This run uses the IHP SG13G2 PDK with a modified .lib file. The gates' delay, capacitance and power values were changed, so the results differ from those of the original IHP SG13G2. The other PDK files (.lef, .gds, wire RC) are unchanged.

File: config.mk
export PLATFORM = ihp-sg13g2
export DESIGN_NAME = contador_garrafas
export DESIGN_NICKNAME = d
export VERILOG_FILES = /design/src/rtl/contador_garrafas_pkg.sv /design/src/rtl/contador_garrafas_filtro_sensor.sv /design/src/rtl/contador_garrafas.sv
export SDC_FILE = /design/constraint.sdc
export NUM_CORES = 1
export LEC_CHECK = 0
export BUFFER_PORTS_ARGS = -buffer_cell sg13g2_buf_1
export CAP_MARGIN = 15
export CELL_PAD_IN_SITES_DETAIL_PLACEMENT = 0
export CELL_PAD_IN_SITES_GLOBAL_PLACEMENT = 1
export CORE_AREA = 20 20 83 86
export DETAILED_ROUTE_END_ITERATION = 8
export DIE_AREA = 0 0 103 106
export LIB_FILES = /design/modified/sg13g2_stdcell_typ_1p20V_25C.lib
export PLACE_DENSITY_LB_ADDON = 0.1
export SLEW_MARGIN = 20
export SYNTH_ARGS = -nofsm -noshare
export SYNTH_HDL_FRONTEND = slang
export SYNTH_SLANG_ARGS = --single-unit
File: constraint.sdc
create_clock -name clk -period 1.6 [get_ports clk]
set_input_delay 0.32 -clock clk [delete_from_list [all_inputs] [get_ports clk]]
set_output_delay 0.32 -clock clk [all_outputs]
set_load 0.1 [all_outputs]
File: src/rtl/contador_garrafas_pkg.sv
// Shared constants and FSM encoding for the contador_garrafas bottle counter.
package contador_garrafas_pkg;

  typedef enum logic [1:0] {
    OCIOSO    = 2'd0,
    SINALIZA  = 2'd1,
    INTERVALO = 2'd2
  } estado_t;

  localparam int GARRAFAS_POR_DUZIA_PADRAO = 12;
  localparam int LARGURA_PARCIAL           = 4;

endpackage

File: src/rtl/contador_garrafas_filtro_sensor.sv
// Final-sensor conditioning: 2-FF synchroniser, optional debounce (SENSOR_FILTRO_EN)
// and registered rising-edge detector producing a 1-cycle pulso_garrafa.
module filtro_sensor #(
  parameter int DEBOUNCE_CYCLES = 1000
) (
  input  logic clk,
  input  logic reset,
  input  logic sensor_in,
  output logic pulso_garrafa
);

  logic [1:0] sinc_q, sinc_d;
  logic       nivel;
  logic       nivel_ant_q, nivel_ant_d;
  logic       pulso_q, pulso_d;

  // Empty scope marks an out-of-range setting in the elaborated hierarchy.
  if (DEBOUNCE_CYCLES < 1) begin : g_debounce_invalido
  end

`ifdef SENSOR_FILTRO_EN
  localparam int CW = (DEBOUNCE_CYCLES > 1) ? $clog2(DEBOUNCE_CYCLES) : 1;

  logic [CW-1:0] corrida_q, corrida_d;
  logic          nivel_q, nivel_d;

  // The run counter restarts whenever the synced sample agrees with the accepted level.
  always_comb begin
    corrida_d = '0;
    nivel_d   = nivel_q;
    if (sinc_q[1] != nivel_q) begin
      if (corrida_q == CW'(DEBOUNCE_CYCLES - 1)) begin
        nivel_d = sinc_q[1];
      end else begin
        corrida_d = corrida_q + 1'b1;
      end
    end
  end

  always_ff @(posedge clk or negedge reset) begin
    if (!reset) begin
      corrida_q <= '0;
      nivel_q   <= 1'b0;
    end else begin
      corrida_q <= corrida_d;
      nivel_q   <= nivel_d;
    end
  end

  assign nivel = nivel_q;
`else
  assign nivel = sinc_q[1];
`endif

  always_comb begin
    sinc_d      = {sinc_q[0], sensor_in};
    nivel_ant_d = nivel;
    pulso_d     = nivel & ~nivel_ant_q;
  end

  always_ff @(posedge clk or negedge reset) begin
    if (!reset) begin
      sinc_q      <= '0;
      nivel_ant_q <= 1'b0;
      pulso_q     <= 1'b0;
    end else begin
      sinc_q      <= sinc_d;
      nivel_ant_q <= nivel_ant_d;
      pulso_q     <= pulso_d;
    end
  end

  assign pulso_garrafa = pulso_q;

endmodule

File: src/rtl/contador_garrafas.sv
// Bottle counter: counts accepted bottles modulo GARRAFAS_POR_DUZIA and shapes the
// dozen-complete pulse. Debounce filter is built only when SENSOR_FILTRO_EN is defined.
module contador_garrafas
  import contador_garrafas_pkg::*;
#(
  parameter int GARRAFAS_POR_DUZIA = GARRAFAS_POR_DUZIA_PADRAO,
  parameter int DEBOUNCE_CYCLES    = 1000,
  parameter int PULSO_CICLOS       = 4
) (
  input  logic                       clk,
  input  logic                       reset,
  input  logic                       sensor_final,
  input  logic                       habilitar,
  input  logic                       reset_manual,
  output logic                       duzia_completa,
  output logic [LARGURA_PARCIAL-1:0] garrafas_parcial,
  output logic                       erro_overflow
);

  localparam int PW = (PULSO_CICLOS > 1) ? $clog2(PULSO_CICLOS) : 1;

  logic                       pulso_garrafa;
  logic [LARGURA_PARCIAL-1:0] parcial_q, parcial_d;
  logic                       evento_q, evento_d;
  estado_t                    estado_q, estado_d;
  logic [PW-1:0]              cnt_q, cnt_d;
  logic                       pendente_q, pendente_d;
  logic                       erro_q, erro_d;
  logic                       duzia_q, duzia_d;

  filtro_sensor #(
    .DEBOUNCE_CYCLES(DEBOUNCE_CYCLES)
  ) u_filtro (
    .clk          (clk),
    .reset        (reset),
    .sensor_in    (sensor_final),
    .pulso_garrafa(pulso_garrafa)
  );

  always_comb begin
    parcial_d  = parcial_q;
    evento_d   = 1'b0;
    estado_d   = estado_q;
    cnt_d      = cnt_q;
    pendente_d = pendente_q;
    erro_d     = erro_q;

    if (pulso_garrafa && habilitar) begin
      if (parcial_q == LARGURA_PARCIAL'(GARRAFAS_POR_DUZIA - 1)) begin
        parcial_d = '0;
        evento_d  = 1'b1;
      end else begin
        parcial_d = parcial_q + 1'b1;
      end
    end

    case (estado_q)
      OCIOSO: begin
        if (evento_q || pendente_q) begin
          estado_d = SINALIZA;
          cnt_d    = '0;
          if (!evento_q) pendente_d = 1'b0;
        end
      end
      SINALIZA: begin
        if (cnt_q == PW'(PULSO_CICLOS - 1)) estado_d = INTERVALO;
        else                                cnt_d    = cnt_q + 1'b1;
      end
      INTERVALO: begin
        if (pendente_q) begin
          estado_d   = SINALIZA;
          cnt_d      = '0;
          pendente_d = 1'b0;
        end else begin
          estado_d = OCIOSO;
        end
      end
      default: estado_d = OCIOSO;
    endcase

    // A dozen arriving while the pulse is busy is queued once; a second one is lost.
    if (evento_q && (estado_q != OCIOSO)) begin
      if (pendente_q) erro_d     = 1'b1;
      else            pendente_d = 1'b1;
    end

    if (reset_manual) begin
      parcial_d  = '0;
      evento_d   = 1'b0;
      estado_d   = OCIOSO;
      cnt_d      = '0;
      pendente_d = 1'b0;
      erro_d     = 1'b0;
    end

    duzia_d = (estado_d == SINALIZA);
  end

  always_ff @(posedge clk or negedge reset) begin
    if (!reset) begin
      parcial_q  <= '0;
      evento_q   <= 1'b0;
      estado_q   <= OCIOSO;
      cnt_q      <= '0;
      pendente_q <= 1'b0;
      erro_q     <= 1'b0;
      duzia_q    <= 1'b0;
    end else begin
      parcial_q  <= parcial_d;
      evento_q   <= evento_d;
      estado_q   <= estado_d;
      cnt_q      <= cnt_d;
      pendente_q <= pendente_d;
      erro_q     <= erro_d;
      duzia_q    <= duzia_d;
    end
  end

  assign duzia_completa   = duzia_q;
  assign garrafas_parcial = parcial_q;
  assign erro_overflow    = erro_q;

endmodule

File: ihp-sg13g2_excerpts/config.mk
# From ihp-sg13g2/config.mk (excerpt)
# The design's config.mk overrides what is set with ?=.
export DONT_USE_CELLS += \
sg13g2_lgcp_1 \
sg13g2_sighold \
sg13g2_slgcp_1 \
sg13g2_dfrbp_2
export CORE_MARGIN ?= 17.5
export PLACE_DENSITY ?= 0.65
export MIN_ROUTING_LAYER    ?= Metal2
export MAX_ROUTING_LAYER    ?= Metal5
File: ihp-sg13g2_excerpts/tech.lef
# From ihp-sg13g2/lef/sg13g2_tech.lef (excerpt)
LAYER Metal2
  TYPE ROUTING ;
  DIRECTION VERTICAL ;
  PITCH 0.48 ;
  WIDTH 0.20 ;
END Metal2
LAYER Metal3
  TYPE ROUTING ;
  DIRECTION HORIZONTAL ;
  PITCH 0.42 ;
  WIDTH 0.20 ;
END Metal3
LAYER Metal4
  TYPE ROUTING ;
  DIRECTION VERTICAL ;
  PITCH 0.48 ;
  WIDTH 0.20 ;
END Metal4
LAYER Metal5
  TYPE ROUTING ;
  DIRECTION HORIZONTAL ;
  PITCH 0.42 ;
  WIDTH 0.20 ;
END Metal5
# From ihp-sg13g2/lef/sg13g2_stdcell.lef (excerpt)
SITE CoreSite
  CLASS CORE ;
  SIZE 0.48 BY 3.78 ;
END CoreSite
File: ihp-sg13g2_excerpts/setRC.tcl
# From ihp-sg13g2/setRC.tcl (excerpt)
# Resistance in kohm and capacitance in pF, per um of wire. Final timing uses extracted values instead.
set_layer_rc -layer Metal2 -resistance 2.53519E-03 -capacitance 1.69121E-04
set_layer_rc -layer Metal3 -resistance 1.54329E-03 -capacitance 1.82832E-04
set_layer_rc -layer Metal4 -resistance 6.31424E-04 -capacitance 1.66454E-04
set_layer_rc -layer Metal5 -resistance 6.84051E-04 -capacitance 8.57431E-05
set_wire_rc -signal -resistance 2.07259E-03 -capacitance 1.73072E-04
set_wire_rc -clock -resistance 2.48603E-03 -capacitance 1.44812E-04
File: ihp-sg13g2_excerpts/modified/cells.lib
/* modified .lib (not the original values) */
/* An excerpt, not the whole library; the values are the modified ones that the flow read. It holds,
   for a selection of cell families, the type with the most instances after synthesis (run 1). It
   also covers part of the worst setup path after synthesis (run 1). Some of that path's arcs have
   their delay table, with only the index points near the path's slews and loads. Where several
   tables fit an arc's edges, the slowest sets its delay; tables that set no delay on this path are
   left out. Further tables are examples, with their first few index points only. Everything else is
   left out. */
/* /design/modified/sg13g2_stdcell_typ_1p20V_25C.lib (modified) */
library (sg13g2_stdcell_typ_1p20V_25C) {
  delay_model : table_lookup;
  capacitive_load_unit (1,pf);
  leakage_power_unit : "1pW";
  time_unit : "1ns";
  voltage_unit : "1V";
  nom_voltage : 1.2;
  power_lut_template (POWER_7x7ds1) {
    variable_1 : input_transition_time;
    variable_2 : total_output_net_capacitance;
  }
  lu_table_template (TIMING_DELAY_7x7ds1) {
    variable_1 : input_net_transition;
    variable_2 : total_output_net_capacitance;
  }
  power_lut_template (passive_POWER_7x1ds1) {
    variable_1 : input_transition_time;
  }
  cell (sg13g2_a21oi_1) {
    area : 9.072;
    cell_leakage_power : 66.3967;
    pin (Y) {
      direction : "output";
      function : "!((A1*A2)+B1)";
      max_capacitance : 0.3;
      timing () {
        related_pin : "A1";
        timing_sense : negative_unate;
        timing_type : combinational;
        cell_rise (TIMING_DELAY_7x7ds1) {
          index_1 ("0.0186, 0.0966, 0.174");
          index_2 ("0.001, 0.0234");
          values ( \
            "0.0501939, 0.191212", \
            "0.0777331, 0.225943", \
            "0.0928082, 0.255144" \
          );
        }
      }
    }
    pin (A1) {
      direction : "input";
      capacitance : 0.00298378;
    }
    pin (A2) {
      direction : "input";
      capacitance : 0.003019;
    }
    pin (B1) {
      direction : "input";
      capacitance : 0.00284951;
    }
  }
  cell (sg13g2_and2_1) {
    area : 9.072;
    cell_leakage_power : 105.96;
    pin (X) {
      direction : "output";
      function : "(A*B)";
      max_capacitance : 0.3;
      timing () {
        related_pin : "A";
        timing_sense : positive_unate;
        timing_type : combinational;
        cell_rise (TIMING_DELAY_7x7ds1) {
          index_1 ("0.0186, 0.0966");
          index_2 ("0.001, 0.0234, 0.039");
          values ( \
            "0.0987833, 0.201272, 0.26639", \
            "0.146746, 0.250685, 0.315689" \
          );
        }
      }
    }
    pin (A) {
      direction : "input";
      capacitance : 0.00264426;
    }
    pin (B) {
      direction : "input";
      capacitance : 0.00263756;
    }
  }
  cell (sg13g2_buf_1) {
    area : 7.2576;
    cell_leakage_power : 55.1585;
    pin (X) {
      direction : "output";
      function : "A";
      max_capacitance : 0.3;
      timing () {
        related_pin : "A";
        timing_sense : positive_unate;
        timing_type : combinational;
        cell_rise (TIMING_DELAY_7x7ds1) {
          index_1 ("0.0186, 0.0966");
          index_2 ("0.001, 0.0234");
          values ( \
            "0.0387667, 0.0899457", \
            "0.06472, 0.116398" \
          );
        }
      }
    }
    pin (A) {
      direction : "input";
      capacitance : 0.00242183;
    }
  }
  cell (sg13g2_dfrbpq_1) {
    area : 48.9888;
    cell_leakage_power : 428.833;
    pin (Q) {
      direction : "output";
      function : "IQ";
      max_capacitance : 0.3;
      timing () {
        related_pin : "CLK";
        timing_sense : non_unate;
        timing_type : rising_edge;
        cell_rise (TIMING_DELAY_7x7ds1) {
          index_1 ("0.0186, 0.0966");
          index_2 ("0.108, 0.18");
          values ( \
            "0.657049, 0.943864", \
            "0.711744, 0.998742" \
          );
        }
      }
    }
    pin (CLK) {
      direction : "input";
      capacitance : 0.00315744;
      internal_power () {
        rise_power (passive_POWER_7x1ds1) {
          index_1 ("0.0186, 0.0966");
          values ( \
            "0.0113782, 0.0109803" \
          );
        }
      }
    }
    pin (D) {
      direction : "input";
      capacitance : 0.00161837;
    }
    pin (RESET_B) {
      direction : "input";
      capacitance : 0.00579879;
    }
    ff (IQ,IQN) {
      clear : "RESET_B'";
      clocked_on : "CLK";
      next_state : "D";
    }
  }
  cell (sg13g2_inv_1) {
    area : 5.4432;
    cell_leakage_power : 53.5527;
    pin (Y) {
      direction : "output";
      function : "!(A)";
      max_capacitance : 0.3;
      timing () {
        related_pin : "A";
        timing_sense : negative_unate;
        timing_type : combinational;
        cell_rise (TIMING_DELAY_7x7ds1) {
          index_1 ("0.0186, 0.0966, 0.174");
          index_2 ("0.001, 0.0234");
          values ( \
            "0.0294075, 0.121403", \
            "0.0569618, 0.182152", \
            "0.0707268, 0.230273" \
          );
        }
      }
    }
    pin (A) {
      direction : "input";
      capacitance : 0.00217926;
    }
  }
  cell (sg13g2_mux2_1) {
    area : 18.144;
    cell_leakage_power : 115.779;
    pin (X) {
      direction : "output";
      function : "(!S*A0)+(S*A1)";
      max_capacitance : 0.3;
      timing () {
        related_pin : "S";
        timing_sense : negative_unate;
        timing_type : combinational;
        when : "(A0 * !A1)";
        cell_rise (TIMING_DELAY_7x7ds1) {
          index_1 ("0.3294, 0.6408, 1.263");
          index_2 ("0.001, 0.0234");
          values ( \
            "0.288504, 0.38911", \
            "0.347443, 0.448395", \
            "0.422492, 0.524203" \
          );
        }
      }
    }
    pin (A0) {
      direction : "input";
      capacitance : 0.00241908;
    }
    pin (A1) {
      direction : "input";
      capacitance : 0.00250961;
    }
    pin (S) {
      direction : "input";
      capacitance : 0.00439377;
    }
  }
  cell (sg13g2_nand2_1) {
    area : 7.2576;
    cell_leakage_power : 41.4353;
    pin (Y) {
      direction : "output";
      function : "!(A*B)";
      max_capacitance : 0.3;
    }
    pin (A) {
      direction : "input";
      capacitance : 0.00253962;
    }
    pin (B) {
      direction : "input";
      capacitance : 0.00262075;
    }
  }
  cell (sg13g2_nand4_1) {
    area : 10.8864;
    pin (Y) {
      direction : "output";
      function : "!(A*B*C*D)";
      max_capacitance : 0.3;
      timing () {
        related_pin : "B";
        timing_sense : negative_unate;
        timing_type : combinational;
        cell_fall (TIMING_DELAY_7x7ds1) {
          index_1 ("0.3294, 0.6408, 1.263");
          index_2 ("0.001, 0.0234");
          values ( \
            "0.21183, 0.546574", \
            "0.26768, 0.683152", \
            "0.350643, 0.89042" \
          );
        }
      }
    }
    pin (A) {
      direction : "input";
      capacitance : 0.00252651;
    }
    pin (B) {
      direction : "input";
      capacitance : 0.0026491;
    }
    pin (C) {
      direction : "input";
      capacitance : 0.00266558;
    }
    pin (D) {
      direction : "input";
      capacitance : 0.00263942;
    }
  }
  cell (sg13g2_nor2b_1) {
    area : 9.072;
    cell_leakage_power : 53.4058;
    pin (Y) {
      direction : "output";
      function : "!(A+!B_N)";
      max_capacitance : 0.3;
      timing () {
        related_pin : "B_N";
        timing_sense : positive_unate;
        timing_type : combinational;
        cell_rise (TIMING_DELAY_7x7ds1) {
          index_1 ("0.0186, 0.0966");
          index_2 ("0.001, 0.0234");
          values ( \
            "0.0977712, 0.276351", \
            "0.143383, 0.3223" \
          );
        }
      }
    }
    pin (A) {
      direction : "input";
      capacitance : 0.00333277;
    }
    pin (B_N) {
      direction : "input";
      capacitance : 0.00258316;
    }
  }
  cell (sg13g2_o21ai_1) {
    area : 9.072;
    cell_leakage_power : 105.111;
    pin (Y) {
      direction : "output";
      function : "!((A1+A2)*B1)";
      max_capacitance : 0.3;
      timing () {
        related_pin : "A1";
        timing_sense : negative_unate;
        timing_type : combinational;
        cell_rise (TIMING_DELAY_7x7ds1) {
          index_1 ("0.0186, 0.0966, 0.174");
          index_2 ("0.001, 0.0234");
          values ( \
            "0.0608258, 0.203501", \
            "0.086767, 0.232989", \
            "0.103634, 0.258226" \
          );
        }
      }
      internal_power () {
        related_pin : "B1";
        rise_power (POWER_7x7ds1) {
          index_1 ("0.0186, 0.0966, 0.174");
          index_2 ("0.001, 0.0234, 0.039");
          values ( \
            "0.00170888, 0.00222709, 0.0022194", \
            "0.00155412, 0.00198893, 0.00202825", \
            "0.00170374, 0.00184296, 0.00198055" \
          );
        }
      }
    }
    pin (A1) {
      direction : "input";
      capacitance : 0.0032704;
    }
    pin (A2) {
      direction : "input";
      capacitance : 0.00324038;
    }
    pin (B1) {
      direction : "input";
      capacitance : 0.00311334;
    }
  }
  cell (sg13g2_or3_1) {
    area : 12.7008;
    cell_leakage_power : 89.0038;
    pin (X) {
      direction : "output";
      function : "(A+B+C)";
      max_capacitance : 0.3;
      timing () {
        related_pin : "A";
        timing_sense : positive_unate;
        timing_type : combinational;
        cell_rise (TIMING_DELAY_7x7ds1) {
          index_1 ("0.0186, 0.0966, 0.174");
          index_2 ("0.001, 0.0234, 0.039");
          values ( \
            "0.0910245, 0.186398, 0.248029", \
            "0.148673, 0.244603, 0.306177", \
            "0.187867, 0.285336, 0.346857" \
          );
        }
      }
    }
    pin (A) {
      direction : "input";
      capacitance : 0.00298336;
    }
    pin (B) {
      direction : "input";
      capacitance : 0.00290677;
    }
    pin (C) {
      direction : "input";
      capacitance : 0.00276354;
    }
  }
  cell (sg13g2_xor2_1) {
    area : 14.5152;
    cell_leakage_power : 160.791;
    pin (X) {
      direction : "output";
      function : "(A^B)";
      max_capacitance : 0.3;
      timing () {
        related_pin : "A";
        timing_sense : non_unate;
        timing_type : combinational;
        cell_rise (TIMING_DELAY_7x7ds1) {
          index_1 ("0.0186, 0.0966, 0.174");
          index_2 ("0.001, 0.0234");
          values ( \
            "0.0657733, 0.213547", \
            "0.0978204, 0.250619", \
            "0.117432, 0.281826" \
          );
        }
      }
      internal_power () {
        related_pin : "B";
        rise_power (POWER_7x7ds1) {
          index_1 ("0.0186, 0.0966");
          index_2 ("0.001, 0.0234");
          values ( \
            "0.010687, 0.0100573", \
            "0.00963897, 0.00955548" \
          );
        }
      }
    }
    pin (A) {
      direction : "input";
      capacitance : 0.00620489;
    }
    pin (B) {
      direction : "input";
      capacitance : 0.00554646;
    }
  }
}
# results with the modified .lib
**Word level (Yosys, flattened, before mapping)**

Cells that the tools add are included.
W data, S select, Z words.

- Add/sub/neg operators: 2
- Multipliers: 0
- Divide/modulo/power cells: 0
- Order comparisons: 0
- Eq/ne operators: 8
- Shift-type cells: 0
- Mux-type cells: 25
- Bitwise operators: 2
- Reduce and logical (&&, ||, !) cells: 11

Operator list:

| cell | number |
|---|---|
| $mux W2 | 7 |
| $mux W1 | 12 |
| $mux W4 | 3 |
| $pmux W2 S3 | 2 |
| $ne A3 B3 Y1 const B | 3 |
| $reduce_bool A2 Y1 | 4 |
| $add A4 B1 Y4 const B | 1 |
| $eq A2 B1 Y1 const B | 2 |
| $eq A2 B2 Y1 const B | 2 |
| $eq A4 B4 Y1 const B | 1 |
| $reduce_and A4 Y1 | 1 |
| $reduce_bool A4 Y1 | 1 |
| $add A2 B1 Y2 const B | 1 |
| $logic_and A1 B1 Y1 | 2 |
| $logic_not A2 Y1 | 1 |
| $pmux W1 S2 | 1 |
| $reduce_and A2 Y1 | 1 |
| $and A1 B1 Y1 | 1 |
| $logic_or A1 B1 Y1 | 1 |
| $not A1 Y1 | 1 |

- Register bits: 16
- Latch bits: 0
- RAM bits: 0
- Bits in read-only memories: 0
- Input bits: 5
- Output and inout bits: 6
- Memories kept: 0

**Longest topological paths before layout**

Gate-level depths: netlist (run 1).

- Word-level depth: 6
- Gate-level depth with buffers: 3
- Depth with buffers taken out: 3

**Hierarchy**

A second synthesis (run 1) with hierarchy kept.

- Cell total of the unflattened synthesis: 60
- Area total of the unflattened synthesis: 1150.3 µm²

By module, submodules not included:

| module | instances | cells an instance | area each (µm²) | sequential area each (µm²) |
|---|---|---|---|---|
| contador_garrafas | 1 | 55 | 941.7 | 538.9 |
| filtro_sensor | 1 | 5 | 208.7 | 196.0 |

**Worst setup path before layout (run 1)**

Ideal clock, no wire load.

- Kind: register to register
- Start: register parcial_q[0], in the netlist garrafas_parcial[0]
- End: register parcial_q[3], in the netlist garrafas_parcial[3]
- Setup time: 0.186 ns
- Arrival time: 1.595 ns
- Required time: 1.414 ns
- Slack: -0.181 ns
- Stages on the path, launching flop included: 4
- Period minus slack after synthesis: 1.781 ns
- Cells stage by stage: dfrbpq_1 -> nand4_1 -> mux2_1 -> nor2b_1

- Longest elaborated chain between the ends: 4
- Elaborated cells on any way between the ends: 5
- Those cells by class: add/sub: 1; eq/ne: 1; mux: 3

Ends and longest elaborated chain:

| what | RTL line | source |
|---|---|---|
| from (decl) | contador_garrafas.sv:23 | `logic [LARGURA_PARCIAL-1:0] parcial_q, parcial_d;` |
| from (signal assigned) | contador_garrafas.sv:109 | `parcial_q <= parcial_d;` |
| $add A4 B1 Y4 / $eq A4 B4 Y1 (equally long branches) | contador_garrafas.sv:53, contador_garrafas.sv:49 |  |
| $mux W4 (*) | contador_garrafas.sv:49 | `if (parcial_q == LARGURA_PARCIAL'(GARRAFAS_POR_DUZIA - 1)) begin` |
| $mux W4 (*) | contador_garrafas.sv:48 | `if (pulso_garrafa && habilitar) begin` |
| $mux W4 (*) | contador_garrafas.sv:87 | `if (reset_manual) begin` |

Every way passes the cells marked *; elsewhere a longest branch is shown, timed or not. The select of a mux whose other input is x is not followed.
A chain may end at the register's enable or synchronous reset.

**Worst setup path in the final report (run 1)**

Same ends and word-level chain as after synthesis.

**The excerpt's cells in the synthesized netlist (run 1)**

Cells by type:

| cell type | number | total area (µm²) |
|---|---|---|
| dfrbpq_1 | 15 | 734.8 |
| o21ai_1 | 5 | 45.4 |
| a21oi_1 | 4 | 36.3 |
| nor2b_1 | 4 | 36.3 |
| nand2_1 | 4 | 29.0 |
| inv_1 | 4 | 21.8 |
| xor2_1 | 3 | 43.5 |
| mux2_1 | 2 | 36.3 |
| or3_1 | 2 | 25.4 |
| nand4_1 | 1 | 10.9 |
| and2_1 | 1 | 9.1 |
| buf_1 | 1 | 7.3 |
| types not in the excerpt (7) | 12 | 112.5 |
| total | 58 | 1148.5 |

**Slew, load and delay along the worst setup path after synthesis (run 1)**

Ideal clock, no wire load.

- Kind: register to register
- Launch clock arrival: 0.0000 ns

Arcs:

| cell type | timing arc | edges | input transition (ns) | fanout | output load (pF) | cell delay (ns) |
|---|---|---|---|---|---|---|
| dfrbpq_1 | CLK -> Q | rise -> rise | 0.0000 | 4 | 0.1116 | 0.6583 |
| nand4_1 | B -> Y | rise -> fall | 0.6576 | 4 | 0.0126 | 0.4877 |
| mux2_1 | S -> X | fall -> rise | 0.3952 | 1 | 0.0026 | 0.3082 |
| nor2b_1 | B_N -> Y | rise -> rise | 0.0840 | 1 | 0.0016 | 0.1409 |

- Arrival time: 1.5950 ns
- Required time: 1.4140 ns
- Slack: -0.1810 ns

# results with the modified .lib
==> summary.md, run 1 <==
| Metric | Value |
|---|---|
| Outcome | `finished clean` |
| Pint | `0.0006041 W` |
| Synth top area cells | `dfrbpq_1 (64%), o21ai_1 (3.9%), xor2_1 (3.8%)` |
| CTS max path bufs | `2` |
| Layout area overhead | `12.01%` |
| Final worst-path cycle share | `78.55%` |
| Post-synth top area cell | `dfrbpq_1` |
| Core Rows | `16` |
| Clk_skew | `0.002472 ns` |
| Comb power frac | `3.1%` |
| Most used DFF post-synth | `dfrbpq_1` |
| Critical path required time | `1.56 ns` |
| Number of global-route vias before repair | `473` |
| CTS clk-pin slew, worst paths | `0.04 ns` |
| Port buffer count | `10` |
| Metal3 WL | `818 µm` |
| Antenna-violating nets left | `0` |
| Clock buffer count from CTS | `5` |
| Power share of the sequential group | `74.1%` |
| Fill count | `253` |
| Slew Limit Headroom | `85.82%` |
| Number of vias per cell | `5.760` |
| Die width | `103 µm` |
| Pwr Density | `555.0 nW/µm²` |
| Synth cell types | `19` |
| Max_cap viols | `0` |
| Final min period | `1.257 ns` |
| Final net count | `81` |
| Crit Path Class | `register to register` |
| Metal4 wire length | `3 µm` |
| First-pass GRT wire length | `2988 µm` |
| WL final | `1730 µm` |
| PostCTS Resize Cnt | `0` |
| Highest Clock Rate | `795.6 MHz` |
| CP Launch Type | `register` |
| Switching share of power | `15.38%` |
| Worst Setup End Kind | `register` |
| Pins Over Slew Limit | `0` |
| Syn_nets | `63` |
| CP max FO | `4` |
| Synth top cells by count | `dfrbpq_1 (15), o21ai_1 (5)` |
| Post-synth top area share | `63.98%` |
| Post-DP HPWL | `1265 µm` |
| Pre-CTS setup slack | `0.2325 ns` |
| Fin util | `34.09%` |
| Boundary Pins | `11` |
| P_sw | `0.0001098 W` |
| Worst hold-check path type | `input pin to register` |
| Placer Congestion | `0.4846` |
| Count leader, synth | `dfrbpq_1` |
| Top sig layer | `Metal4` |
| Area of the multi-input gates | `384.7 µm²` |
| Register area | `738.5 µm²` |
| CTS root buf | `buf_2` |
| Initial DRC count | `7` |
| Metal2 Wirelength | `908 µm` |
| TNS Setup | `0 ns` |
| Ratio of cells with drive above 1 in the final layout | `10.67%` |
| Grt ovf | `0` |
| Worst-margin pin slew | `0.3555 ns` |
| Syn Inst Count | `58` |
| Yosys reg bits | `15` |
| Setup Buffers After CTS | `0` |
| Synth Cell Area | `1149 µm²` |
| Clock H-tree levels | `2` |
| Tot GR Track Use | `2.794%` |
| Leakage | `89.13 nW` |
| Core area | `3774 µm²` |
| Full die area | `10920 µm²` |
| Inst Count DP | `69` |
| Die height | `106 µm` |
| Post-Layout Cell Count | `75` |
| N_taps | `0` |
| DRC | `0` |
| Seq/Total Area, Yosys | `63.98%` |
| WP data arrival | `1.22 ns` |
| Clock Latency Late Sink | `0.14 ns` |
| Pre-antenna DRT Iters | `2` |
| Final Setup Violations | `0` |
| Final WS setup | `0.3431 ns` |
| VDD IR-drop max | `3481 µV` |
| Total number of vias | `432` |
| Drt wl/cell | `23.07 µm` |
| Max-fanout violation count | `0` |
| Ys Warns | `1` |
| Clk sinks | `15` |
| Unrepaired setup endpoints after global routing | `false` |
| Largest net degree at the start of global routing | `9` |
| Clock power frac | `22.9%` |
| CTS tree | `done` |
| Starting Density | `30.43%` |
| N_diodes | `0` |
| Initial antenna violation count | `0` |
| # hold bufs at CTS | `0` |
| Syn avg cell area | `19.80 µm²` |
| Final Hold Fails | `0` |
## per-layer routing
layer	vias up	GRT usage, %
Metal3	2	4.575
Metal2	189	6.943
Metal1	241	-
Metal5	-	0
Metal4	0	0
## kinds of logic (layout without fill, tap and decap cells)
| kind of cell | count (synthesis) | count (layout) | share of synthesized area, % |
|---|---|---|---|
| buffers and inverters | 5 | 22 | 2.528 |
| muxes | 2 | 2 | 3.160 |
| and+or+nand+nor | 23 | 23 | 18.33 |
| AOI/OAI and AO/OA | 10 | 10 | 8.215 |
| xor gates and xnor gates | 3 | 3 | 3.791 |
| DFF | 15 | 15 | 63.98 |
## state kept, by name (all words and copies together) (netlist names)
register and count:
cnt_q 2, erro_overflow 1, estado_q 2, evento_q 1
garrafas_parcial 4, pendente_q 1, u_filtro.nivel_ant_q 1, u_filtro.pulso_garrafa 1
u_filtro.sinc_q 2
## final timing paths
check	cells past startpoint	slack, ns	endpoint	start
max in group asynchronous	2	0.81	garrafas_parcial[3]$_DFFE_PN0P_	reset
min reg2reg	0	0.28	u_filtro.sinc_q[1]$_DFF_PN0_	u_filtro.sinc_q[0]$_DFF_PN0_
max	3	0.34	garrafas_parcial[3]$_DFFE_PN0P_	garrafas_parcial[0]$_DFFE_PN0P_
min	1	0.26	u_filtro.sinc_q[0]$_DFF_PN0_	sensor_final
min in group asynchronous	1	0.54	garrafas_parcial[2]$_DFFE_PN0P_	reset
max reg2reg	3	0.34	garrafas_parcial[3]$_DFFE_PN0P_	garrafas_parcial[0]$_DFFE_PN0P_
## stage by stage
stage,cell area [µm²],total power [W],hold slack [ns]
final,1286,0.0007139,0.2567
after global routing,1286,0.0007406,0.2360
after CTS,1286,0.0007198,0.2508
after detailed placement,1232,0.0005573,0.2696
after global placement,1232,0.0005573,0.2805
after floorplan,1152,0.0005465,0.2686
## power groups by stage
stage | Sequential, W | Combinational [W] | Clock [W]
after global routing | 0.000528 | 0.0000242 | 0.000188
after detailed placement | 0.000535 | 0.0000226 | 0
after CTS | 0.000529 | 0.0000226 | 0.000169
final | 0.000529 | 0.0000220 | 0.000163
after global placement | 0.000535 | 0.0000226 | 0
after floorplan | 0.000541 | 0.00000595 | 0
## area by class of cell
class	instances	share of cell area, %
Sequential cell	15	57.40
Timing Repair Buffer	12	6.770
Clock buffer	6	4.231
Multi-Input combinational cell	38	29.90
Inverter	4	1.693
## worst max-delay path: stages, from the launching register on
cell,delay (ns)
dfrbpq_2,0.29
nand4_1,0.35
mux2_1,0.30
nor2b_1,0.12
## layout by cell type (no fill, tap or decap)
cell type	instances
nor2b_1	4
nor4_1	1
xor2_1	3
dfrbpq_1	13
or3_1	2
a21o_1	1
a21oi_1	4
inv_1	4
nand3_1	1
and2_1	1
nor3_1	2
nand2_1	4
mux2_1	2
nand2b_1	3
nor2_1	3
buf_2	6
dfrbpq_2	2
nand4_1	1
nand3b_1	1
buf_1	12
o21ai_1	5
Note: power is estimated with default switching activity, not from simulation.
==> inputs of run 2 (changes only) <==
==> constraint.sdc (replaced) <==
create_clock -name clk -period 1.1 [get_ports clk]
set_input_delay 0.22 -clock clk [delete_from_list [all_inputs] [get_ports clk]]
set_output_delay 0.22 -clock clk [all_outputs]
set_load 0.1 [all_outputs]
# results with the modified .lib
==> summary.md, run 2 (synthesized netlist as in run 1, its figures left out) <==
| Metric | Value |
|---|---|
| Outcome | `finished clean (unchanged)` |
| Clock Latency Late Sink | `0.14 ns (about the same)` |
| Max_cap viols | `0 (unchanged)` |
| Unrepaired setup endpoints after global routing | `true (was false)` |
| Worst Setup End Kind | `register (unchanged)` |
| CP delay by family, top | `simple AND/OR/NAND/NOR gates (unchanged)` |
| Number of global-route vias before repair | `482 (was 473)` |
| Fin util | `36.11% (was 34.09%)` |
| Clk sinks | `15 (unchanged)` |
| Clk_skew | `0.009598 ns (was 0.002472 ns)` |
| Layout area overhead | `18.64% (was 12.01%)` |
| Most frequent cells in the layout | `buf_2 (12), dfrbpq_1 (12), buf_1 (10), inv_1 (6), o21ai_1 (5) (was dfrbpq_1 (13), buf_1 (12), buf_2 (6), o21ai_1 (5))` |
| Ratio of cells with drive above 1 in the final layout | `19.51% (was 10.67%)` |
| Final worst-path cycle share | `94.97% (was 78.55%)` |
| Worst-margin pin slew | `0.3261 ns (was 0.3555 ns)` |
| Number of vias per cell | `5.268 (was 5.760)` |
| VDD IR-drop max | `3277 µV (was 3481 µV)` |
| Initial DRC count | `15 (was 7)` |
| Most used routing layer | `Metal2 (unchanged)` |
| Placer Congestion | `0.4822 (was 0.4846)` |
| Slew Limit Headroom | `86.99% (was 85.82%)` |
| Worst hold margin | `0.1598 ns (was 0.2567 ns)` |
| N_diodes | `0 (unchanged)` |
| Post-DP HPWL | `1327 µm (was 1265 µm)` |
| Total number of vias | `432 (unchanged)` |
| Metal4 Track Usage GR | `0% (unchanged)` |
| Final Hold Fails | `0 (unchanged)` |
| Clock H-tree levels | `2 (unchanged)` |
| Critical path required time | `1.07 ns (was 1.56 ns)` |
| Slowest cell on the critical path | `dfrbpq_2 (was nand4_1)` |
| Core area | `3774 µm² (unchanged)` |
| Starting Density | `30.43% (unchanged)` |
| CTS max path bufs | `2 (unchanged)` |
| Final min period | `1.045 ns (was 1.257 ns)` |
| Metal3 usage | `4.411% (was 4.575%)` |
| CTS clk-pin slew, worst paths | `0.05 ns (was 0.04 ns)` |
| WP data arrival | `1.01 ns (was 1.22 ns)` |
| Metal2 Resource Use GR | `6.989% (was 6.943%)` |
| First-pass GRT wire length | `2959 µm (was 2988 µm)` |
| Pins Over Slew Limit | `0 (unchanged)` |
| Final Setup Violations | `0 (unchanged)` |
| Boundary Pins | `11 (unchanged)` |
| Max incr delay on CP | `0.28 ns (was 0.35 ns)` |
| Largest net degree at the start of global routing | `9 (unchanged)` |
| CP Launch Type | `register (unchanged)` |
| Port buffer count | `10 (unchanged)` |
| Leakage | `87.51 nW (was 89.13 nW)` |
| Tot GR Track Use | `2.755% (was 2.794%)` |
| Final net count | `86 (was 81)` |
| Die height | `106 µm (unchanged)` |
| CTS tree | `done (unchanged)` |
| Antenna-violating nets left | `0 (unchanged)` |
| Grt ovf | `0 (unchanged)` |
| N_taps | `0 (unchanged)` |
| CTS root buf | `buf_2 (unchanged)` |
| Initial antenna violation count | `0 (unchanged)` |
| CP max FO | `4 (unchanged)` |
| Core Rows | `16 (unchanged)` |
| Pre-antenna DRT Iters | `2 (unchanged)` |
| Largest register FFs | `4 (unchanged)` |
| Buf+Inv Stages, Crit Path | `1 (was 0)` |
| Full die area | `10920 µm² (unchanged)` |
| Highest Clock Rate | `957.2 MHz (was 795.6 MHz)` |
| Crit Path Class | `register to register (unchanged)` |
| Cells along the critical path | `nand4_1, buf_2, mux2_1, nor2b_1 (was nand4_1, mux2_1, nor2b_1)` |
| Drt wl/cell | `22.18 µm (was 23.07 µm)` |
| # hold bufs at CTS | `0 (unchanged)` |
| Pwr Density | `772.0 nW/µm² (was 555.0 nW/µm²)` |
| WL final | `1819 µm (was 1730 µm)` |
| Die width | `103 µm (unchanged)` |
| DRC | `0 (unchanged)` |
| TNS Setup | `0 ns (unchanged)` |
| Clock buffer count from CTS | `5 (unchanged)` |
| Worst hold-check path type | `input pin to register (unchanged)` |
| Max-fanout violation count | `0 (unchanged)` |
[run 2: repair_timing]
item                                   4_1_cts  5_1_grt
setup endpoints to repair                    0        2
setup buffers                                0        1
resized for setup                            0        1
endpoints found under the hold margin        0        0
[run 2: final timing paths]
check / startpoint / endpoint / slack (ns) / depth (start not counted)
max: garrafas_parcial[1]$_DFFE_PN0P_ / garrafas_parcial[3]$_DFFE_PN0P_ / 0.06 / 4
max in group asynchronous: reset / erro_overflow$_DFFE_PN0P_ / 0.55 / 2
min reg2reg: u_filtro.sinc_q[0]$_DFF_PN0_ / u_filtro.sinc_q[1]$_DFF_PN0_ / 0.29 / 0
min in group asynchronous: reset / estado_q[1]$_DFF_PN0_ / 0.47 / 1
min: sensor_final / u_filtro.sinc_q[0]$_DFF_PN0_ / 0.16 / 1
max reg2reg: garrafas_parcial[1]$_DFFE_PN0P_ / garrafas_parcial[3]$_DFFE_PN0P_ / 0.06 / 4
[run 2: final cells by class]
cell class              instances  area (µm²)
clock buffers                   6       54.43
clock inverters                 2       10.89
fillers                       248        2411
inverters                       4       21.77
multi-input cells              38       384.7
flip-flops and latches         15       740.3
repair buffers                 17       150.6
[run 2: routing by layer]
layer,share of wire (%),routed length (µm),up-vias
Metal1,-,-,253
Metal2,54,989,179
Metal3,46,829,0
Metal4,0,0,0
Metal5,0,0,-
[run 2: where the power goes]
part | internal [W] | switching (W)
Clock | 0.000110 | 0.000136
Sequential | 0.000766 | 0.00000246
Combinational | 0.0000126 | 0.0000252
Total | 0.000888 | 0.000164
[run 2: metrics by stage]
step           total power, W  setup slack, ns  cells  instance area [µm²]
6_report             0.001052          0.05532     82                 1363
5_1_grt              0.001090         -0.01184     82                 1363
4_1_cts              0.001059          0.03291     81                 1354
3_5_place_dp        0.0008157          0.02952     73                 1288
3_3_place_gp        0.0008161          0.06053     73                 1288
2_1_floorplan       0.0007951          -0.3667     58                 1154
==> inputs of run 3 (changes only) <==
--- a/config.mk
+++ b/config.mk
@@ -5,6 +5,7 @@
 export SDC_FILE = /design/constraint.sdc
 export NUM_CORES = 1
 export LEC_CHECK = 0
+export ABC_AREA = 1
 export BUFFER_PORTS_ARGS = -buffer_cell sg13g2_buf_1
 export CAP_MARGIN = 15
 export CELL_PAD_IN_SITES_DETAIL_PLACEMENT = 0
# results with the modified .lib
==> summary.md, run 3 <==
| Metric | Value |
|---|---|
| # hold bufs at CTS | `0 (unchanged)` |
| Syn Inst Count | `72 (was 58)` |
| Synth top area cells | `dfrbpq_1 (60%), o21ai_1 (9.6%), nand2_1 (4.7%) (was dfrbpq_1 (64%), o21ai_1 (3.9%), xor2_1 (3.8%))` |
| Pre-CTS setup slack | `0.05312 ns (was 0.02952 ns)` |
| Die height | `106 µm (unchanged)` |
| Final min period | `1.027 ns (was 1.045 ns)` |
| Highest Clock Rate | `973.3 MHz (was 957.2 MHz)` |
| Pwr Density | `729.7 nW/µm² (was 772.0 nW/µm²)` |
| Max_cap viols | `0 (unchanged)` |
| Placer Congestion | `0.4773 (was 0.4822)` |
| Area of the multi-input gates | `426.4 µm² (was 384.7 µm²)` |
| CTS clk-pin slew, worst paths | `0.05 ns (about the same)` |
| Starting Density | `32.45% (was 30.43%)` |
| Clock Latency Late Sink | `0.15 ns (was 0.14 ns)` |
| R2R setup slack | `0.07 ns (was 0.06 ns)` |
| Final WS setup | `0.07256 ns (was 0.05532 ns)` |
| Initial DRC count | `39 (was 15)` |
| First-pass GRT wire length | `3196 µm (was 2959 µm)` |
| Drt wl/cell | `22.20 µm (was 22.18 µm)` |
| Ratio of cells with drive above 1 in the final layout | `32.61% (was 19.51%)` |
| Worst hold margin | `0.1609 ns (was 0.1598 ns)` |
| Clock H-tree levels | `2 (unchanged)` |
| Min-Delay Startpoint | `sensor_final (unchanged)` |
| DRC | `0 (unchanged)` |
| N_diodes | `0 (unchanged)` |
| Max incr delay on CP | `0.33 ns (was 0.28 ns)` |
| CTS max path bufs | `2 (unchanged)` |
| CP max FO | `7 (was 4)` |
| Synth Cell Area | `1225 µm² (was 1149 µm²)` |
| Outcome | `finished clean (unchanged)` |
| Commonest non-fill, non-tap cell in the layout | `o21ai_1` |
| Clock buffer count from CTS | `5 (unchanged)` |
| Initial antenna violation count | `0 (unchanged)` |
| Post-DP HPWL | `1517 µm (was 1327 µm)` |
| Final worst-path cycle share | `93.40% (was 94.97%)` |
| Fin util | `38.13% (was 36.11%)` |
| Leakage | `86.12 nW (was 87.51 nW)` |
| Pre-antenna DRT Iters | `4 (was 2)` |
| Die width | `103 µm (unchanged)` |
| Cells along the critical path | `nand2_1, a21oi_1, nand3_1, nand2_2 (was nand4_1, buf_2, mux2_1, nor2b_1)` |
| Worst hold-check path type | `input pin to register (unchanged)` |
| Antenna-violating nets left | `0 (unchanged)` |
| N_taps | `0 (unchanged)` |
| Unrepaired setup endpoints after global routing | `false (was true)` |
| Final net count | `97 (was 86)` |
| Pins Over Slew Limit | `0 (unchanged)` |
| Reg2reg path depth | `4 (unchanged)` |
| Syn avg cell area | `17.01 µm² (was 19.80 µm²)` |
| Register area | `743.9 µm² (was 740.3 µm²)` |
| Core area | `3774 µm² (unchanged)` |
| Critical R2R Capture | `cnt_q[1]$_DFFE_PN0P_ (was garrafas_parcial[3]$_DFFE_PN0P_)` |
| Grt ovf | `0 (unchanged)` |
| Yosys reg bits | `15 (unchanged)` |
| Ys Warns | `1 (unchanged)` |
| Slew Limit Headroom | `92.03% (was 86.99%)` |
| VDD IR-drop max | `4139 µV (was 3277 µV)` |
| WL final | `2042 µm (was 1819 µm)` |
| Count leader, synth | `dfrbpq_1 (unchanged)` |
| Port buffer count | `10 (unchanged)` |
| Max-fanout violation count | `0 (unchanged)` |
| Clk sinks | `15 (unchanged)` |
| Hold EP | `u_filtro.sinc_q[0]$_DFF_PN0_ (unchanged)` |
| Final Hold Fails | `0 (unchanged)` |
| Full die area | `10920 µm² (unchanged)` |
| Worst-margin pin slew | `0.1998 ns (was 0.3261 ns)` |
| Largest register FFs | `4 (unchanged)` |
| Most used DFF post-synth | `dfrbpq_1 (unchanged)` |
| Post-synth top area share | `60.00% (was 63.98%)` |
| CP Launch Type | `register (unchanged)` |
| Number of global-route vias before repair | `543 (was 482)` |
| Worst reg2reg startpoint | `estado_q[0]$_DFF_PN0_ (was garrafas_parcial[1]$_DFFE_PN0P_)` |
| Post-synth top area cell | `dfrbpq_1 (unchanged)` |
| Hold Path Cell Cnt | `1 (unchanged)` |
| Critical path required time | `1.07 ns (about the same)` |
| WP data arrival | `1.00 ns (was 1.01 ns)` |
| CTS tree | `done (unchanged)` |
| Fill count | `250 (was 248)` |
| Tot GR Track Use | `3.015% (was 2.755%)` |
| Final Setup Violations | `0 (unchanged)` |
| Layout area overhead | `17.48% (was 18.64%)` |
| CTS root buf | `buf_2 (unchanged)` |
| Final Power | `0.001050 W (was 0.001052 W)` |
| Synth cell types | `13 (was 19)` |
| Syn_nets | `77 (was 63)` |
| Slowest cell on the critical path | `dfrbpq_2 (unchanged)` |
| Largest net degree at the start of global routing | `9 (unchanged)` |
| Crit Path Class | `register to register (unchanged)` |
| Clk_skew | `0.009511 ns (was 0.009598 ns)` |
| Number of vias per cell | `5.772 (was 5.268)` |
| Worst Setup End Kind | `register (unchanged)` |
| Total number of vias | `531 (was 432)` |
| Boundary Pins | `11 (unchanged)` |
| Most frequent cells in the layout | `o21ai_1 (13), buf_2 (12), dfrbpq_1 (10), inv_1 (9) (was buf_2 (12), dfrbpq_1 (12), buf_1 (10), inv_1 (6), o21ai_1 (5))` |
| Core Rows | `16 (unchanged)` |
| Seq/Total Area, Yosys | `60.00% (was 63.98%)` |
| Synth top cells by count | `dfrbpq_1 (15), o21ai_1 (13), inv_1 (9) (was dfrbpq_1 (15), o21ai_1 (5))` |
==> run 3: cell families (layout without fill, tap and decap cells) <==
logic type,Yosys count,after routing,synth area share (%)
AOI/OAI and AO/OA,18,18,13.33
buffers and inverters,11,31,6.963
DFF,15,15,60.00
and+or+nand+nor,28,28,19.70
==> run 3: worst max-delay path, delay by kind of cell (launching register included) <==
| kind | cells | cell delay [ns] |
|---|---|---|
| and+or+nand+nor | 3 | 0.38 |
| DFF | 1 | 0.33 |
| AOI/OAI and AO/OA | 1 | 0.14 |
==> run 3: power breakdown <==
| group | switching, W | internal [W] |
|---|---|---|
| registers | 0.00000276 | 0.000766 |
| clock network | 0.000134 | 0.000107 |
| logic | 0.0000280 | 0.0000123 |
| total | 0.000165 | 0.000885 |
==> run 3: metrics by stage <==
stage	instances	cell area [µm²]	setup TNS [ns]
2_1_floorplan	72	1254	-0.4313
3_3_place_gp	84	1368	0
3_5_place_dp	84	1368	0
4_1_cts	91	1428	0
5_1_grt	92	1439	0
6_report	92	1439	0
==> run 3: worst max path at each step <==
stage | startpoint | endpoint | slack, ns | depth (start not counted)
after floorplan | estado_q[0]$_DFF_PN0_ | cnt_q[1]$_DFFE_PN0P_ | -0.1 | 4
after global placement | reset_manual | cnt_q[1]$_DFFE_PN0P_ | 0.02 | 6
after detailed placement | reset_manual | cnt_q[1]$_DFFE_PN0P_ | 0.05 | 6
after CTS | estado_q[0]$_DFF_PN0_ | cnt_q[1]$_DFFE_PN0P_ | 0.08 | 4
after global routing | estado_q[1]$_DFF_PN0_ | cnt_q[1]$_DFFE_PN0P_ | 0.004 | 5
final | estado_q[0]$_DFF_PN0_ | cnt_q[1]$_DFFE_PN0P_ | 0.07 | 4
==> run 3: cell type report <==
type                    instances  area share, %
flip-flops and latches         15          51.70
multi-input cells              46          29.63
repair buffers                 13          8.449
inverters                      11          6.053
clock buffers                   6          3.783
clock inverters                 1         0.3783
==> run 3: per-layer routing <==
layer   vias up  global-route usage [%]  share of wire (%)  routed length [µm]
Metal1      284                       -                  -                   -
Metal2      240                   6.897                 50                1017
Metal3        7                   5.365                 48                 989
Metal4        0                       0                1.7                  35
Metal5        -                       0                  0                   0
==> run 3: timing repair <==
item	in CTS	in global routing
setup buffers	0	1
gates resized for setup	0	1
setup endpoints to repair	0	3
